--- src/rtl/cae_row_feeder.sv ---
// CAE row feeder: buffers a 3-line sliding window from a line stream and drives the
// convolution core's data/weight rows and enable, one core pass per window position.

module cae_row_slot #(
    parameter int W = 8
) (
    input  logic         clk,
    input  logic         rst,
    input  logic         ld,
    input  logic [W-1:0] d,
    output logic [W-1:0] q
);
    always_ff @(posedge clk or negedge rst) begin
        if (!rst)    q <= '0;
        else if (ld) q <= d;
    end
endmodule

module cae_row_feeder #(
    parameter int DATA_WIDTH = 8,
    parameter int INPUT_SIZE = 15,
    parameter int IMG_ROWS   = 15,
    parameter int CNT_WIDTH  = 4
) (
    input  logic                                 clk,
    input  logic                                 rst,
    input  logic                                 start,
    input  logic                                 w_valid,
    input  logic [3*INPUT_SIZE*DATA_WIDTH-1:0]   w_data,
    input  logic                                 line_valid,
    output logic                                 line_ready,
    input  logic [INPUT_SIZE*DATA_WIDTH-1:0]     line_data,
    input  logic                                 conv_done,
    output logic                                 enable,
    output logic [INPUT_SIZE*DATA_WIDTH-1:0]     data_row1_out,
    output logic [INPUT_SIZE*DATA_WIDTH-1:0]     data_row2_out,
    output logic [INPUT_SIZE*DATA_WIDTH-1:0]     data_row3_out,
    output logic [INPUT_SIZE*DATA_WIDTH-1:0]     weight_row1_out,
    output logic [INPUT_SIZE*DATA_WIDTH-1:0]     weight_row2_out,
    output logic [INPUT_SIZE*DATA_WIDTH-1:0]     weight_row3_out,
    output logic                                 busy,
    output logic                                 frame_done
);
    localparam int LW = INPUT_SIZE * DATA_WIDTH;
    localparam logic [CNT_WIDTH-1:0] LAST_WIN  = CNT_WIDTH'(IMG_ROWS - 2);
    localparam logic [CNT_WIDTH-1:0] FILL_LAST = CNT_WIDTH'(2);

    typedef enum logic [2:0] {IDLE, FILL, RUN, SLIDE, DONE} state_t;

    state_t                 state, state_nxt;
    logic [2:0][LW-1:0]     win;
    logic [2:0][LW-1:0]     wgt;
    logic [CNT_WIDTH-1:0]   line_cnt, win_cnt, win_cnt_inc;
    logic                   line_hs, w_load, frame_go, win_end;

    assign win_cnt_inc = win_cnt + 1'b1;

    // All outputs decode from the state register only, so line_ready never
    // depends combinationally on line_valid.
    always_comb begin
        state_nxt  = state;
        line_ready = 1'b0;
        enable     = 1'b0;
        busy       = 1'b1;
        frame_done = 1'b0;
        line_hs    = 1'b0;
        w_load     = 1'b0;
        frame_go   = 1'b0;
        win_end    = 1'b0;
        case (state)
            IDLE: begin
                busy   = 1'b0;
                w_load = w_valid;
                if (start) begin
                    frame_go  = 1'b1;
                    state_nxt = FILL;
                end
            end
            FILL: begin
                line_ready = 1'b1;
                line_hs    = line_valid;
                if (line_valid && line_cnt == FILL_LAST) state_nxt = RUN;
            end
            RUN: begin
                enable = 1'b1;
                if (conv_done) begin
                    win_end   = 1'b1;
                    state_nxt = (win_cnt_inc == LAST_WIN) ? DONE : SLIDE;
                end
            end
            SLIDE: begin
                line_ready = 1'b1;
                line_hs    = line_valid;
                if (line_valid) state_nxt = RUN;
            end
            DONE: begin
                frame_done = 1'b1;
                state_nxt  = IDLE;
            end
            default: state_nxt = IDLE;
        endcase
    end

    always_ff @(posedge clk or negedge rst) begin
        if (!rst) begin
            state    <= IDLE;
            line_cnt <= '0;
            win_cnt  <= '0;
        end else begin
            state <= state_nxt;
            if (frame_go)     line_cnt <= '0;
            else if (line_hs) line_cnt <= line_cnt + 1'b1;
            if (frame_go)     win_cnt  <= '0;
            else if (win_end) win_cnt  <= win_cnt_inc;
        end
    end

    // Slot 2 takes the incoming line; lower slots take the one above (oldest drops out).
    for (genvar k = 0; k < 3; k++) begin : g_row
        if (k == 2) begin : g_new
            cae_row_slot #(.W(LW)) u_win (
                .clk(clk), .rst(rst), .ld(line_hs), .d(line_data), .q(win[k])
            );
        end else begin : g_old
            cae_row_slot #(.W(LW)) u_win (
                .clk(clk), .rst(rst), .ld(line_hs), .d(win[k+1]), .q(win[k])
            );
        end
        cae_row_slot #(.W(LW)) u_wgt (
            .clk(clk), .rst(rst), .ld(w_load), .d(w_data[k*LW +: LW]), .q(wgt[k])
        );
    end

    assign data_row1_out   = win[0];
    assign data_row2_out   = win[1];
    assign data_row3_out   = win[2];
    assign weight_row1_out = wgt[0];
    assign weight_row2_out = wgt[1];
    assign weight_row3_out = wgt[2];

endmodule

--- config.mk ---
export PLATFORM = asap7
export DESIGN_NAME = cae_row_feeder
export DESIGN_NICKNAME = d
export VERILOG_FILES = /design/src/rtl/cae_row_feeder.sv
export SDC_FILE = /design/constraint.sdc
export NUM_CORES = 1
export LEC_CHECK = 0
export BUFFER_PORTS_ARGS = -buffer_cell BUFx2_ASAP7_75t_R
export CELL_PAD_IN_SITES_DETAIL_PLACEMENT = 0
export CELL_PAD_IN_SITES_GLOBAL_PLACEMENT = 2
export CORE_AREA = 2 2 39.2 39.4
export CORNER = BC
export CTS_CLUSTER_DIAMETER = 30
export DETAILED_ROUTE_END_ITERATION = 10
export DIE_AREA = 0 0 41.2 41.4
export PLACE_DENSITY = 0.87
export SYNTH_ARGS = -nofsm -noshare
export SYNTH_HDL_FRONTEND = slang
export SYNTH_SLANG_ARGS = --single-unit
--- constraint.sdc ---
# times in ps, capacitances in fF
create_clock -name clk -period 486 [get_ports clk]
set_input_delay 0 -clock clk [delete_from_list [all_inputs] [get_ports clk]]
set_output_delay 0 -clock clk [all_outputs]
set_load 3 [all_outputs]
# After elaboration in Yosys (flattened, before gate mapping)
# Index checks and enable logic that the tools add are counted.
[word_totals]
reg_bits = 731
latchBits = 0
ramBits = 0
rom_bits = 0
input_bits = 486
output_inout_bits = 724
wordCells = 47
n_memories = 0
[classes]
n_addsub = 2
multipliers = 0
div_mod_pow = 0
magnitude_cmp = 0
n_eq_ne = 10
shifts = 0
mux = 20
bitwise_logic = 0
n_reduce_logical = 6
[ops]
columns = ["operator", "count"]
rows = [
  ["$mux W4", 4],
  ["$mux W3", 5],
  ["$pmux W3 S4", 1],
  ["$mux W1", 10],
  ["$add A4 B1 Y4 const B", 2],
  ["$ne A2 B2 Y1 const B", 4],
  ["$eq A3 B2 Y1 const B", 2],
  ["$eq A4 B2 Y1 const B", 1],
  ["$eq A4 B4 Y1 const B", 1],
  ["$reduce_and A4 Y1", 1],
  ["$reduce_bool A2 Y1", 2],
  ["$eq A3 B1 Y1 const B", 1],
  ["$eq A3 B3 Y1 const B", 1],
  ["$logic_not A3 Y1", 1],
  ["$reduce_or A2 Y1", 1],
  ["$logic_and A1 B1 Y1", 1],
]

# Logic depth before layout (Yosys ltp)
[depth]
word_depth = 5
depth_mapped = 7
depth_no_buf = 4

# Hierarchy
# Synthesis repeated with hierarchy kept, for this count alone.
[hier_totals]
cells_unflattened = 3113
hier_area_um2 = 463.615
[modules_own_cells]
columns = ["module", "n_inst", "cells_per_inst", "area_per_inst_um2", "seq_area_each_um2"]
rows = [
  ["cae_row_slot", 6, 508, 75.714, 45.490],
  ["cae_row_feeder", 1, 65, 9.331, 4.170],
]

# Worst setup path after synthesis
# OpenSTA, ideal clock, no wires.
[synth_timing]
path_kind = "register to register"
start = "register state[0]"
end = "register g_row[0].g_old.u_win.q[88]"
setup_time_ps = 14.7
t_arrival_ps = 172.3
required_ps = 471.3
slack_ps = 299.0
path_stages_with_launch = 7
n_path_buf = 3
period_less_slack_ps = 187.0
path_cell_list = "DFFASRHQNx1 > INVx1 > AND3x1 > BUFx3 > BUFx2 > BUFx3 > OA21x2"
[synth_via]
elab_chain_cells = 3
elab_cells_between_ends = 4
cone_classes = "eq/ne: 2; mux: 1; reduce/logical: 1"
[synth_rtl]
columns = ["item", "line_no", "text"]
rows = [
  ["start: declaration", "50", "state_t state, state_nxt;"],
  ["start signal: assignment", "110", "state <= state_nxt;"],
  ["$eq A3 B2 Y1 or $eq A3 B1 Y1 (tied branches)", "70", "case (state)"],
  ["$reduce_or A2 Y1 (no source line) *", "--", ""],
  ["$mux W1 *", "70", ""],
  ["end signal: assignment", "14", "if (!rst) q <= '0;"],
  ["end signal: assignment", "15", "else if (ld) q <= d;"],
  ["end: declaration", "11", "output logic [W-1:0] q"],
]
# Every way passes the cells marked *; elsewhere a longest branch is shown, timed or not.
# A chain may end at the register's enable or synchronous reset.

# Final worst setup path
[layout_timing]
start = "register state[2]"
end = "register g_row[0].u_wgt.q[7]"
[layout_via]
elab_chain_cells = 2
[layout_rtl]
columns = ["item", "line_no"]
rows = [
  ["$logic_not A3 Y1", "70"],
  ["$mux W1", "70"],
  ["end signal: assignment", "14"],
  ["end signal: assignment", "15"],
  ["end: declaration", "11"],
]
# Every way passes these cells.

==> results.md <==
- The run finished, with violations left.
- The checks that failed: hold timing.
- The pre-antenna-repair detailed-routing pass consisted of 5 iterations.
- The clock tree synthesis step divided the H-tree into 2 levels.
- The register bit total from synthesis is 731.
- The DRC violation count after routing is 0.
- The net switching power is 0.00542 W.
- Summing the sequential cell areas from Yosys gives 59.4% of the chip area.
- Measured in cells, the most critical reg-to-reg path has a length of 6.
- For the worst setup path, the data arrival time is 421 ps.
- The number of fill cells in the layout is 6,536.
- The tightest min-delay check is of the in2reg type.
- The largest total area in the synthesized netlist belongs to DFFASRHQNx1_ASAP7_75t_R.
- The tightest hold margin is -28.0 ps.
- The leftover overflow at the end of global routing is 0.
- The required time of the critical path is 546 ps.
- The critical path in this run is classified as reg2reg.
- The via-per-instance ratio is 6.13.
- The count of different cell masters after synthesis is 23.
- The worst setup path is launched from a flip-flop.
- The overall die area is 1710 um2.
- The residual antenna-violating net count after detailed routing is 0.
- The cell with the largest stage delay on the worst path is DFFASRHQNx1_ASAP7_75t_R.
- In the final design database the tool counted 7,819 nets.
- The final critical path takes up 74.3% of the cycle.
- The clock latency reported for the late side of the worst-skew pair is 78 ps.
- The post-synthesis area per instance is 0.150 um2.
- The via count of the first global-routing pass came to 35,700.
- In this run, flip-flops and latches consume 34.4% of the power.
- The synthesized netlist cell count is 3,105.
- The worst pin sits at a relative slew slack of 13.6%.
- The standard-cell row count is 137.
- The power density over the cells is 18,300 nW/um2.
- The clock network power share is 12.6%.
- The first global-routing pass estimated 24.4 mm of wire.
- Once layout is complete, the utilization of the core stands at 56.3%.
- Setup violations remaining at the end of the flow were counted as 0.
- The tree is rooted in a BUFx8_ASAP7_75t_R.
- In this run the count of I/O pins placed on the die edge is 1,210.
- The maximum number of pins on one net before global-route repair is 123.
- The final clock skew is 7.54 ps.
- The largest buffer count on any clock path is 3.
- The multi-input combinational cells in the finished layout cover a total of 138 um2.
- After the first detailed-routing iteration, the DRC count stood at 1,040.
- The largest fanout on the critical path is 85.
- The proportion of netlist area held by the largest area contributor is 59.4%.
- Net switching is 38.4% of the power.
- The count of port buffers added during placement is 1,209.
- Sorting the synthesized cells by area gives the leading types as DFFASRHQNx1_ASAP7_75t_R, INVx1_ASAP7_75t_R, NOR2x1_ASAP7_75t_R.
- The total core area is 1370 um2.
- Buffers inserted during clock tree synthesis total 40.
- The number of warnings reported in the yosys synthesis log is 1.
- The combined global-route utilization of all metal layers is 11.9%.
- The count of final max-slew check failures is 0.
- The relative area change from synthesis to final layout is 65.5%.
- The routability congestion estimate is 0.606.
- The post-synthesis cell area is 467 um2.
- The internal power consumption is 0.00869 W.
- The final critical-path required period is 361 ps.
- The clock-pin transition on the worst setup and hold timing paths is 16 ps.
- The sum of routed wire length over all layers is 19.8 mm.
- Traced cell by cell, the critical path runs through AND2x4 -> AND3x4 -> BUFx24 -> NOR2x1 -> AO21x2 -> BUFx2.
- The worst IR drop on VDD is 7.84 mV.
- The horizontal die dimension is 41.2 um.
- At the pin with the least slew margin, the transition time is 276 ps.
- The HPWL after detailed placement is 13.7 mm.
- Combinational logic burns 53.0% of the power.
- The achievable clock frequency is 2770 MHz.
- For this run, the slowest stage of the critical path takes 58 ps.
- The storage element area is 277 um2.
- The clock drives 731 sinks.
- The clock tree from TritonCTS is built.
- The number of violations of the max-capacitance limit is 0.
- The leakage power figure is 376 nW.
- Dividing the detail-routed wire length by the instance count gives 2.58 um.
- The y dimension of the die is 41.4 um.
- The vias after detailed routing is 47,200.
- Counting instances, the worst hold path has a depth of 5.
- The worst setup path is captured at a flip-flop.
- The repair_antennas step left the layout with diodes totalling 0.
- The aggregate negative setup slack is 0 ps.
- The ratio of cells with drive above 1 in the final layout is 59.3%.
- The hold violation total from the final report is 224.
- Setup repair after global routing left no endpoint under its margin.
- The initial utilization of the core area, before any placement, comes to 34.0%.
layout by cell type, fill, tap and decap left out, types with 36 or more instances in the layout:
| cell type | netlist | layout |
|---|---|---|
| BUFx16f_ASAP7_75t_R | 0 | 36 |
| TIEHIx1_ASAP7_75t_R | 1 | 731 |
| AO21x2_ASAP7_75t_R | 300 | 300 |
| AO21x1_ASAP7_75t_R | 184 | 184 |
| OA21x2_ASAP7_75t_R | 243 | 243 |
| AND2x2_ASAP7_75t_R | 125 | 125 |
| NAND2x1_ASAP7_75t_R | 244 | 244 |
| BUFx2_ASAP7_75t_R | 49 | 3564 |
| INVx1_ASAP7_75t_R | 730 | 730 |
| NOR2x1_ASAP7_75t_R | 360 | 360 |
| DFFASRHQNx1_ASAP7_75t_R | 731 | 731 |
flip-flops by register name (all words and copies together), names as in the netlist:
register / cells
g_row.u_wgt.q: 360
win_cnt: 4
line_cnt: 4
g_row.g_old.u_win.q: 240
state: 3
g_row.g_new.u_win.q: 120
worst paths after layout:
check | startpoint | to | slack, ps
setup / recovery | state[2] | g_row[0].u_wgt.q[7] | 125
hold / removal | w_data[23] | g_row[0].u_wgt.q[23] | -28
setup reg to reg | state[2] | g_row[0].u_wgt.q[7] | 125
hold reg to reg | g_row[2].g_new.u_win.q[9] | g_row[1].g_old.u_win.q[9] | 41
max in group asynchronous | rst | state[1] | 346
min in group asynchronous | rst | g_row[1].u_wgt.q[59] | 6
cell families (layout without fill, tap and decap cells):
kind of cell	Yosys count	count (layout)	synth area share, %
buf+inv	891	4414	11.0
flops	731	731	59.4
xor+xnor	2	2	0.0687
compound gates	733	733	15.5
simple gates	747	747	14.0
other cells	1	731	0.00937
cells in the mapped netlist:
cell type and count:
OA31x2_ASAP7_75t_R 1, OR4x1_ASAP7_75t_R 2, NOR2x1_ASAP7_75t_R 360, AO21x2_ASAP7_75t_R 300, OAI21x1_ASAP7_75t_R 3, AND4x1_ASAP7_75t_R 1
AND2x2_ASAP7_75t_R 125, BUFx3_ASAP7_75t_R 73, OA21x2_ASAP7_75t_R 243, XOR2x2_ASAP7_75t_R 2, OR3x1_ASAP7_75t_R 3, AND3x1_ASAP7_75t_R 9
OR5x1_ASAP7_75t_R 2, AND2x4_ASAP7_75t_R 1, BUFx12f_ASAP7_75t_R 33, OA211x2_ASAP7_75t_R 2, TIEHIx1_ASAP7_75t_R 1, DFFASRHQNx1_ASAP7_75t_R 731
BUFx6f_ASAP7_75t_R 6, AO21x1_ASAP7_75t_R 184, NAND2x1_ASAP7_75t_R 244, INVx1_ASAP7_75t_R 730, BUFx2_ASAP7_75t_R 49
power groups by stage:
stage,registers [W],logic [W],clock network (W)
after floorplan,0.00475,0.00409,0
after global placement,0.00486,0.00612,0
after detailed placement,0.00488,0.00613,0
after CTS,0.00483,0.00693,0.00178
after global routing,0.00491,0.00777,0.00184
final,0.00486,0.00748,0.00177
stage by stage:
step	hold slack, ps	cell area [um2]	total power [W]	cells	setup slack [ps]
after floorplan	-16.9	499	0.00884	3835	299
after global placement	14.8	584	0.0110	5279	211
after detailed placement	15.0	584	0.0110	5279	205
after CTS	-67.0	679	0.0135	6416	194
after global routing	-34.9	773	0.0145	7701	137
final	-28.0	773	0.0141	7701	125
repair_timing:
action,in CTS,in global routing
setup buffers,0,0
hold buffers,1070,1285
hold endpoints to repair,619,497
metal layers:
layer,track usage [%],wire length [um],vias to the layer above
M7,0,11,-
M2,22.6,5530,24900
M1,-,-,16900
M6,0,17,8
M4,8.10,3450,1016
M3,22.9,9170,4351
M5,5.29,1670,42
worst max-delay path: cells and delay by family (launching register included):
family	cells	cell delay [ps]
compound gates	1	18
buf+inv	2	68
flops	1	58
simple gates	3	105
layout make-up:
cell class | count | area share [%]
sequential | 731 | 35.9
inverter | 730 | 4.13
timing repair buffer | 3617 | 34.4
clock buffer | 61 | 2.09
multi-input combinational | 1482 | 17.9
clock inverter | 6 | 0.109
tie | 731 | 4.14
tap | 343 | 1.29
Note: power is estimated with default switching activity, not from simulation.
